**src/rtl/pipe_hazard_ctrl.sv**
```systemverilog
// Central stall/flush controller for the 5-stage pipeline. Arbitrates the memory wait,
// multi-cycle EX ops, redirects and load-use hazards, and counts PC stall cycles.
module pipe_hazard_ctrl #(
  parameter int REG_ADDR_W = 5,
  parameter int MC_LATENCY = 4,
  parameter int PERF_W     = 32
) (
  input  logic                  clk,
  input  logic                  reset,
  input  logic [REG_ADDR_W-1:0] id_rs1,
  input  logic [REG_ADDR_W-1:0] id_rs2,
  input  logic                  id_uses_rs2,
  input  logic [REG_ADDR_W-1:0] ex_rd,
  input  logic                  ex_is_load,
  input  logic                  ex_is_mc,
  input  logic                  ex_redirect,
  input  logic                  dmem_req,
  input  logic                  dmem_ready,
  output logic                  pc_ld,
  output logic                  ifid_ld,
  output logic                  idex_ld,
  output logic                  exmem_ld,
  output logic                  memwb_ld,
  output logic                  ifid_flush,
  output logic                  idex_flush,
  output logic                  exmem_flush,
  output logic                  mc_done,
  output logic [PERF_W-1:0]     stall_cnt
);

  typedef enum logic [1:0] {RUN, MC_BUSY, MC_DONE} state_t;

  // The entry cycle and the done cycle both occupy EX, so the busy phase lasts MC_LATENCY-2.
  localparam logic [3:0] MC_LOAD = 4'(MC_LATENCY - 1);

  state_t     state;
  logic [3:0] mc_cnt;
  logic       memstall, load_use, mc_start;

  always_comb begin
    memstall = dmem_req & ~dmem_ready;
    load_use = ex_is_load && (ex_rd != '0) &&
               ((ex_rd == id_rs1) || (id_uses_rs2 && (ex_rd == id_rs2)));
    mc_start = (state == RUN) && ex_is_mc;

    pc_ld       = 1'b0;
    ifid_ld     = 1'b0;
    idex_ld     = 1'b0;
    exmem_ld    = 1'b0;
    memwb_ld    = 1'b0;
    ifid_flush  = 1'b0;
    idex_flush  = 1'b0;
    exmem_flush = 1'b0;
    mc_done     = 1'b0;

    if (!reset) begin
      // held in reset: everything frozen
    end else if (memstall) begin
      mc_done = (state == MC_DONE);
    end else if ((state == MC_BUSY) || mc_start) begin
      exmem_ld    = 1'b1;
      exmem_flush = 1'b1;
      memwb_ld    = 1'b1;
    end else if (state == MC_DONE) begin
      {pc_ld, ifid_ld, idex_ld, exmem_ld, memwb_ld} = '1;
      mc_done = 1'b1;
    end else if (ex_redirect) begin
      // Redirect wins over load-use: the dependent instruction is squashed anyway.
      {pc_ld, ifid_ld, idex_ld, exmem_ld, memwb_ld} = '1;
      ifid_flush = 1'b1;
      idex_flush = 1'b1;
    end else if (load_use) begin
      idex_ld    = 1'b1;
      idex_flush = 1'b1;
      exmem_ld   = 1'b1;
      memwb_ld   = 1'b1;
    end else begin
      {pc_ld, ifid_ld, idex_ld, exmem_ld, memwb_ld} = '1;
    end
  end

  // The busy countdown ignores memstall; only MC_DONE waits for the memory to release.
  always_ff @(posedge clk or negedge reset) begin
    if (!reset) begin
      state  <= RUN;
      mc_cnt <= '0;
    end else begin
      case (state)
        RUN: if (!memstall && ex_is_mc) begin
          mc_cnt <= MC_LOAD;
          state  <= (MC_LOAD == 4'd1) ? MC_DONE : MC_BUSY;
        end
        MC_BUSY: begin
          mc_cnt <= mc_cnt - 4'd1;
          if (mc_cnt == 4'd2) state <= MC_DONE;
        end
        MC_DONE: if (!memstall) begin
          state  <= RUN;
          mc_cnt <= '0;
        end
        default: state <= RUN;
      endcase
    end
  end

  always_ff @(posedge clk or negedge reset) begin
    if (!reset)
      stall_cnt <= '0;
    else if (!pc_ld && (stall_cnt != '1))
      stall_cnt <= stall_cnt + PERF_W'(1);
  end

endmodule
```
**config.mk**
```make
export PLATFORM = asap7
export DESIGN_NAME = pipe_hazard_ctrl
export DESIGN_NICKNAME = d
export VERILOG_FILES = /design/src/rtl/pipe_hazard_ctrl.sv
export SDC_FILE = /design/constraint.sdc
export NUM_CORES = 1
export LEC_CHECK = 0
export ABC_AREA = 1
export BUFFER_PORTS_ARGS = -buffer_cell BUFx3_ASAP7_75t_R
export CORE_UTILIZATION = 50
export CORNER = BC
export CTS_CLUSTER_SIZE = 40
export DETAILED_ROUTE_END_ITERATION = 8
export PLACE_DENSITY = 0.74
export RECOVER_POWER = 50
export SYNTH_ARGS = -nofsm -noshare
export SYNTH_HDL_FRONTEND = slang
export SYNTH_SLANG_ARGS = --single-unit
```
**constraint.sdc**
```tcl
# times in ps, capacitances in fF
create_clock -name clk -period 548 [get_ports clk]
set_input_delay 0 -clock clk [delete_from_list [all_inputs] [get_ports clk]]
set_output_delay 0 -clock clk [all_outputs]
set_load 0.5 [all_outputs]
```
==> results of run 1 <==
how the worst max path moves through the flow:
| stage | from | endpoint |
|---|---|---|
| 6_report | state[0] | stall_cnt[27] |
| 5_1_grt | state[0] | stall_cnt[24] |
| 3_3_place_gp | state[0] | stall_cnt[29] |
| 2_1_floorplan | stall_cnt[0] | stall_cnt[3] |
| 3_5_place_dp | state[0] | stall_cnt[14] |
| 4_1_cts | state[0] | stall_cnt[27] |
worst reg2reg max path, stage delays in order (launching register included):
cell	delay, ps
DFFASRHQNx1	55
INVx1	25
NOR2x1	21
NOR2x1	16
INVx1	10
OAI21x1	76
NAND2x1	84
OAI21x1	29
per-layer routing:
layer	vias up	part of all wire (%)
M5	0	4.2
M4	44	8.0
M6	0	0
M2	1820	36
M1	1318	-
M3	146	52
M7	-	0
cell families after synthesis:
kind of cell	Yosys count	synth area share, %
compound gates	73	18.4
buf+inv	77	8.79
flops	38	30.8
simple gates	158	35.1
other cells	1	0.0935
xor+xnor	20	6.86
cell type report:
cell class / instances / area [sq um] / area share, %
multi-input cells: 251 / 28.2 / 50.4
flip-flops and latches: 38 / 14.4 / 25.7
repair buffers: 72 / 5.98 / 10.7
inverters: 64 / 2.84 / 5.08
well taps: 70 / 2.04 / 3.64
tie cells: 38 / 1.66 / 2.97
clock buffers: 7 / 0.773 / 1.38
clock inverters: 1 / 0.0875 / 0.156
synthesized netlist by cell type:
cell,instances,area share (%)
AND2x2,9,1.7
AND3x1,10,1.9
AND4x1,1,0.22
AO21x1,3,0.56
AO22x1,1,0.28
AO32x1,1,0.25
AOI211x1,1,0.37
AOI21x1,22,5.5
AOI22x1,4,1.2
BUFx2,7,1.1
BUFx3,3,0.56
BUFx4f,1,0.25
BUFx6f,2,0.62
DFFASRHQNx1,38,31
INVx1,55,5.1
INVx2,9,1.1
NAND2x1,33,6.2
NAND2x2,7,2.2
NAND3x1,9,3.1
NOR2x1,63,12
NOR2x2,6,1.9
NOR3x1,12,4.1
NOR3x2,1,0.62
OA211x2,1,0.25
OA21x2,3,0.65
OAI21x1,36,9.0
OAI22x1,1,0.31
OR2x2,1,0.19
OR4x1,6,1.3
TIEHIx1,1,0.093
XNOR2x2,1,0.34
XOR2x2,19,6.5
power groups by stage:
stage                     Combinational, mW  Sequential, mW  Clock [mW]
after floorplan                       0.184           0.134           0
after global placement                0.226           0.136           0
after detailed placement              0.229           0.136           0
after CTS                             0.232           0.134      0.0720
after global routing                  0.239           0.135      0.0746
final                                 0.227           0.133      0.0715
flip-flops by register name, indices dropped and copies added (netlist names):
signal and count:
state 2, mc_cnt 4, stall_cnt 32
stage by stage:
| step | cells | util, % | instance area (sq um) | worst slack [ps] |
|---|---|---|---|---|
| final | 541 | 61.7 | 56.0 | 220 |
| after global routing | 541 | 61.7 | 56.0 | 210 |
| after global placement | 525 | 60.4 | 54.9 | 231 |
| after floorplan | 404 | - | 48.4 | 317 |
| after detailed placement | 525 | 60.4 | 54.9 | 225 |
| after CTS | 541 | 62.0 | 56.3 | 223 |
==> flow_summary.ini, run 1 <==
[timing]
worst_clock_skew_ps = 5.04
relSlewSlack_pct = 45.1
worst_pin_slew_ps = 176
finalSetupViolations = 0
timing.final.hold_violations = 0
finalCriticalPeriod_ps = 328
finalSetupTns_ps = 0
whs_ps = 2.81
rsz0062_at_grt = no
fmax_mhz = 3050
final-max-slew-violation-count = 0
fin_crit_sh_pct = 59.8

[routing]
drc = 0
viasPerCell = 6.15
first_pass_iters = 4
drtIter0Drc = 79
postRouteAntennaNets = 0
wl_m4_microns = 68
wl_m3_microns = 443
wl_per_cell_microns = 1.58
vias = 3328
wirelength_microns = 855
drt-m2-wl_microns = 306

[power_and_ir_drop]
p_clk_share_pct = 16.6
p_int_mw = 0.241
p_leak_nw = 30.0
p_sw_share_pct = 44.1
power_frac_seq_pct = 30.9
p_total_mw = 0.432
p_sw_mw = 0.190
power.density_mw_per_mm2 = 7710
p_comb_share_pct = 52.6
irDropWorstVdd_v = 0.00299

[global_routing]
grtUsagem3_pct = 17.3
first_global_vias = 3386
use_m4_pct = 2.93
overflow = 0
grt_pass1_wl_mm = 1.44
grtUsageTotal_pct = 7.97
top_usage_layer = M3
use_m2_pct = 16.1
grt_max_degree = 39

[cells_and_area]
fill_cells = 540
final_common_cell = NOR2x1
drive_above_1_share_pct = 27.8
finalNetCount = 493
syn2layout_area_growth_pct = 19.7
diodes = 0
final_cell_mix = NOR2x1, INVx1, BUFx3

[logic_synthesis]
ys_types = 32
ys.warnings.count = 1
synth-seq-area-share_pct = 30.8
syn_area_sq_um = 46.8
avgSynthCellArea_sq_um = 0.127
synth-seq-cells = 38
syn_inst = 367

[die]
start_util_pct = 51.5
dieArea_sq_um = 136
coreArea_sq_um = 90.8
die_y_microns = 11.7
ioPinCount = 64
num_rows = 35
die_w_microns = 11.7

[setup_path]
crit_slowest_cell = NAND2x1
cp_num_cells = 7
worstPathBufferInverterCount = 2
critPathLaunchType = flop
cp_max_fo = 22
crit_family = simple AND/OR/NAND/NOR gates
slowest_delay_ps = 78
path_cells = INVx1 -> NOR2x1 -> NOR2x1 -> INVx1 -> OAI21x1 -> NAND2x1 -> OAI21x1
crit_path_end_kind = flop
critPathKind = reg2reg
worstPathRequired_ps = 574
r2r-start = state[0]
ff2ff_path_depth = 7
r2r_setup_slack_ps = 220
cp.arrival_ps = 354
rr_endpoint = stall_cnt[27]

[clocking]
clock_latency_ps = 41
h-tree-depth = 2
hold_buffers = 8
clockBufferDepth = 2
cts_tree = done
cts_made_buffers = 5
cts_setup_buffers = 0
clock-root-buffer = BUFx2
cts_num_sinks = 38
cts_resized = 0
clkTransAtPathRegs_ps = 25

[worst_hold_path]
whs_path_depth = 5
hp-class = in2reg
hp-start = dmem_ready
hold_end = state[1]

[place]
place.gp.congestion = 0.545
port_buffers = 63
dpl.hpwl_microns = 671

[run_status]
outcome = completed

[job]
max-cap-violations = 0
Note: power is estimated with default switching activity, not from simulation.
==> inputs of run 2 (changes only) <==
==> constraint.sdc (replaced) <==
# times in ps, capacitances in fF
create_clock -name clk -period 330 [get_ports clk]
set_input_delay 0 -clock clk [delete_from_list [all_inputs] [get_ports clk]]
set_output_delay 0 -clock clk [all_outputs]
set_load 0.5 [all_outputs]
==> run 2 against run 1 <==
Sequential cell count did not move; sequential power rose by 67%; critical endpoint is now stall_cnt[28]; highest routed layer unchanged; fmax rose by 22%.
==> flow_summary.ini, run 2 (synthesized netlist as in run 1, its figures left out) <==
[clocking]
clockBufferDepth = 2
cts_setup_buffers = 0
cts_tree = done
cts_made_buffers = 5
clock_latency_ps = 40
clkTransAtPathRegs_ps = 27
clock-root-buffer = BUFx2
h-tree-depth = 2
cts_num_sinks = 38

[worst_hold_path]
hold_end = state[0]
hp-class = in2reg
hp-start = ex_is_mc
whs_path_depth = 5

[global_routing]
grtUsageTotal_pct = 8.06
first_global_vias = 3251
grt_pass1_wl_mm = 1.46
overflow = 0
grt_max_degree = 39

[run_status]
outcome = completed

[timing]
timing.final.hold_violations = 0
relSlewSlack_pct = 58.0
fin_crit_sh_pct = 81.2
worst_pin_slew_ps = 134
fmax_mhz = 3730
final-max-slew-violation-count = 0
finalCriticalPeriod_ps = 268
worst_clock_skew_ps = 4.42
finalSetupViolations = 0
finalSetupTns_ps = 0
rsz0062_at_grt = no

[power_and_ir_drop]
irDropWorstVdd_v = 0.00389
p_leak_nw = 30.3
power.density_mw_per_mm2 = 12400

[routing]
drtIter0Drc = 37
viasPerCell = 6.06
wirelength_microns = 869
first_pass_iters = 3
wl_per_cell_microns = 1.60
drc = 0
vias = 3297
postRouteAntennaNets = 0

[cells_and_area]
syn2layout_area_growth_pct = 20.0
finalNetCount = 496
final_common_cell = NOR2x1
final_cell_mix = NOR2x1, INVx1, BUFx3
stdcell_area_sq_um = 56.2
diodes = 0
regMostFlops = stall_cnt
fill_cells = 522
largest_reg_flops = 32
drive_above_1_share_pct = 28.3
reg.largest.list = stall_cnt x32, mc_cnt x4, state x2

[die]
die_w_microns = 11.7
dieArea_sq_um = 136
die_y_microns = 11.7
coreArea_sq_um = 90.8
num_rows = 35
start_util_pct = 51.5
ioPinCount = 64

[setup_path]
cp.arrival_ps = 294
worstPathBufferInverterCount = 1
cp_max_fo = 15
r2r_setup_slack_ps = 62
r2r-start = stall_cnt[0]
rr_endpoint = stall_cnt[28]
critPathLaunchType = flop
worstPathRequired_ps = 357
path_cells = NOR2x2 -> NAND2x2 -> NOR2x2 -> NAND2x2 -> NOR2x2 -> NAND2x2 -> NOR2x2 -> BUFx6f -> NOR2x1 -> AOI21x1 -> NOR2x1
crit_top_cell = NOR2x2
crit_slowest_cell = DFFASRHQNx1
crit_path_end_kind = flop
ff2ff_path_depth = 11
crit_family = simple AND/OR/NAND/NOR gates
slowest_delay_ps = 61
critPathKind = reg2reg

[place]
dpl.hpwl_microns = 681
dpl_cell_area_sq_um = 55.2
place.gp.congestion = 0.539
port_buffers = 63

[job]
max-cap-violations = 0
run 2: cell count changes in the layout (fill, tap and decap cells not counted):
cell | previous run | this run
BUFx6f | 0 | 1
INVx3 | 0 | 2
BUFx3 | 50 | 52
INVx4 | 1 | 0
BUFx12 | 1 | 0
run 2: power breakdown:
part | internal (mW) | switching [mW] | total (mW)
Clock | 0.0376 | 0.0616 | 0.0992
Combinational | 0.164 | 0.214 | 0.378
Sequential | 0.181 | 0.0404 | 0.222
Total | 0.383 | 0.316 | 0.699
run 2: cell type report:
type                    count  area, sq um  share of cell area, %
multi-input cells         251         28.2                   50.3
flip-flops and latches     38         14.4                   25.6
repair buffers             75         6.30                   11.2
inverters                  64         2.84                   5.06
well taps                  70         2.04                   3.63
tie cells                  38         1.66                   2.96
clock buffers               6        0.539                  0.961
clock inverters             2        0.146                  0.260
run 2: how the worst max path moves through the flow:
stage          depth (start not counted)         start  slack, ps             to
6_report                              11  stall_cnt[0]         62  stall_cnt[28]
2_1_floorplan                         11  stall_cnt[0]         99   stall_cnt[3]
3_5_place_dp                          11  stall_cnt[0]         70  stall_cnt[28]
3_3_place_gp                          11  stall_cnt[0]         75  stall_cnt[28]
4_1_cts                               11  stall_cnt[0]         66  stall_cnt[28]
5_1_grt                               11  stall_cnt[0]         53  stall_cnt[28]
run 2: metal layers:
layer / GRT usage (%) / wire, microns / up-vias
M1: - / - / 1324
M7: 0 / 0 / -
M3: 16.9 / 440 / 149
M2: 17.6 / 328 / 1781
M6: 0 / 0 / 0
M4: 2.69 / 67 / 43
M5: 1.87 / 33 / 0
run 2: metrics by stage:
stage	total power, mW	hold slack [ps]	utilization (%)	worst slack (ps)	instances
floorplan	0.528	-16.9	-	98.9	404
global placement	0.605	16.1	60.8	74.8	528
detailed placement	0.607	16.2	60.8	69.8	528
CTS	0.709	0.638	62.2	66.0	544
global route	0.725	2.18	61.8	53.5	544
finish	0.699	1.94	61.8	62.1	544
run 2: timing repair:
item | 4_1_cts | 5_1_grt
resized for setup | 0 | 0
hold buffers | 8 | 0
endpoints found under the hold margin | 42 | 0
run 2: worst reg2reg max path, stage by stage, from the launching register on:
cell and delay (ps):
DFFASRHQNx1 61, NOR2x2 18, NAND2x2 20, NOR2x2 19, NAND2x2 12, NOR2x2 13, NAND2x2 13, NOR2x2 29
BUFx6f 30, NOR2x1 21, AOI21x1 10, NOR2x1 9
==> inputs of run 3 (changes only) <==
==> constraint.sdc (replaced) <==
# times in ps, capacitances in fF
create_clock -name clk -period 260 [get_ports clk]
set_input_delay 0 -clock clk [delete_from_list [all_inputs] [get_ports clk]]
set_output_delay 0 -clock clk [all_outputs]
set_load 0.5 [all_outputs]
==> run 3 against run 2 <==
Global-route usage is 0.14 points higher; cell count is 1.5% higher; setup slack worse by 48 ps; combinational power is 34% higher; final area is 1.7% higher; count of clock-buffer cells in the layout is 2 higher; total power is 33% higher; non-clock buffer count is 8 higher; largest cell class unchanged; sequential power is 25% higher; largest power group unchanged; worst hold slack better by 1.1 ps.
==> flow_summary.ini, run 3 (synthesized netlist as in run 1, its figures left out) <==
[worst_hold_path]
hp-class = in2reg
hp-start = ex_is_mc

[place]
port_buffers = 63
place.gp.congestion = 0.527
dp.cells = 534
dpl_cell_area_sq_um = 55.8
dpl.hpwl_microns = 704

[routing]
wl_m3_microns = 441
drt-m2-wl_microns = 327
postRouteAntennaNets = 0
wirelength_microns = 882
wl_m4_microns = 73
vias = 3369
drc = 0
viasPerCell = 6.10
drtIter0Drc = 42
first_pass_iters = 2
wl_per_cell_microns = 1.60

[cells_and_area]
drive_above_1_share_pct = 29.9
syn2layout_area_growth_pct = 22.1
fill_cells = 538
reg.largest.list = stall_cnt x32, mc_cnt x4, state x2
final_common_cell = NOR2x1
final_cell_mix = NOR2x1, BUFx3, INVx1
stdcell_area_sq_um = 57.1
multi_input_area_sq_um = 28.2
fin_util_pct = 62.9
seqCellArea_sq_um = 14.4
stdcell_count = 552
largest_reg_flops = 32
diodes = 0
finalNetCount = 504
regMostFlops = stall_cnt

[setup_path]
crit_path_end_kind = primary output
cp_max_fo = 32
cp.arrival_ps = 246
path_cells = INVx1 -> OAI21x1 -> AND3x1 -> INVx1 -> AOI21x1 -> BUFx6f -> BUFx3
crit_start = state[0]
slowest_delay_ps = 52
critPathLaunchType = flop
crit_top_cell = INVx1
r2r-start = stall_cnt[1]
crit_slowest_cell = DFFASRHQNx1
worstPathRequired_ps = 260
critPathKind = reg2out

[power_and_ir_drop]
p_clk_share_pct = 15.9
irDropWorstVdd_v = 0.00587
p_comb_share_pct = 54.3
p_int_mw = 0.528
power.density_mw_per_mm2 = 16300
p_sw_share_pct = 43.2
p_leak_nw = 31.4
power_frac_seq_pct = 29.8
p_sw_mw = 0.402

[clocking]
clockBufferDepth = 2
clock_latency_ps = 39
clkTransAtPathRegs_ps = 25
cts_tree = done
clock-root-buffer = BUFx2
cts_num_sinks = 38
cts_made_buffers = 5
h-tree-depth = 2

[timing]
fmax_mhz = 4070
timing.final.hold_violations = 0
finalSetupViolations = 0
final-max-slew-violation-count = 0
finalCriticalPeriod_ps = 246
rsz0062_at_grt = no
finalSetupTns_ps = 0
worst_clock_skew_ps = 4.28
worst_pin_slew_ps = 135
fin_crit_sh_pct = 94.5
whs_ps = 3.07
relSlewSlack_pct = 57.9

[global_routing]
grt_max_degree = 40
first_global_vias = 3275
grt_pass1_wl_mm = 1.47
grtUsageTotal_pct = 8.19
overflow = 0

[die]
start_util_pct = 51.5
dieArea_sq_um = 136
coreArea_sq_um = 90.8
die_w_microns = 11.7
die_y_microns = 11.7
num_rows = 35
ioPinCount = 64

[run_status]
outcome = completed

[job]
max-cap-violations = 0
run 3: cell count changes in the layout (fill, tap and decap cells not counted):
cell	previous run	this run
BUFx12	0	1
BUFx3	52	60
INVx1	61	59
INVx3	2	0
INVx2	3	5
BUFx6f	1	2
run 3: area by class of cell:
class	count	share of cell area (%)
Multi-Input combinational cell	251	49.4
Sequential cell	38	25.2
Timing Repair Buffer	83	12.4
Inverter	64	5.03
Tap cell	70	3.57
Tie cell	38	2.91
Clock buffer	8	1.48
run 3: what timing repair did:
| item | in CTS | in global routing |
|---|---|---|
| hold buffers | 8 | 0 |
| gates resized for setup | 0 | 0 |
| setup endpoints to repair | 0 | 1 |
| setup buffers | 0 | 2 |
| endpoints found under the hold margin | 42 | 0 |
run 3: power by group through the flow:
stage,Sequential (mW),Combinational [mW],Clock (mW)
3_5_place_dp,0.284,0.499,0
5_1_grt,0.281,0.532,0.156
2_1_floorplan,0.282,0.388,0
3_3_place_gp,0.283,0.495,0
6_report,0.277,0.505,0.148
4_1_cts,0.279,0.507,0.149
run 3: metrics by stage:
step                      setup slack [ps]  power, mW
after floorplan                       28.9      0.670
after global placement                22.5      0.778
after detailed placement              20.5      0.784
after CTS                             17.1      0.934
after global routing                  1.14      0.968
final                                 14.4      0.931
run 3: worst max-delay path: cells and delay by family (launching register included):
| family | cells | cell delay [ps] |
|---|---|---|
| and+or+nand+nor | 1 | 29 |
| AOI/OAI and AO/OA | 2 | 24 |
| buffers and inverters | 4 | 78 |
| DFF | 1 | 52 |
run 3: path summary, 6_finish.rpt:
| kind | end | slack, ps | cells past startpoint |
|---|---|---|---|
| setup / recovery | ifid_ld | 14 | 7 |
| hold / removal | state[0] | 3 | 5 |
| setup reg to reg | stall_cnt[30] | 17 | 10 |
| hold reg to reg | stall_cnt[31] | 42 | 1 |
| max in group asynchronous | stall_cnt[7] | 209 | 4 |
| min in group asynchronous | stall_cnt[26] | 20 | 4 |
run 3: per-layer routing:
metal | share of wire [%] | GRT usage, %
M2 | 37 | 18.1
M3 | 50 | 16.8
M4 | 8.3 | 2.60
M5 | 4.4 | 2.33
M6 | 0 | 0
M7 | 0 | 0
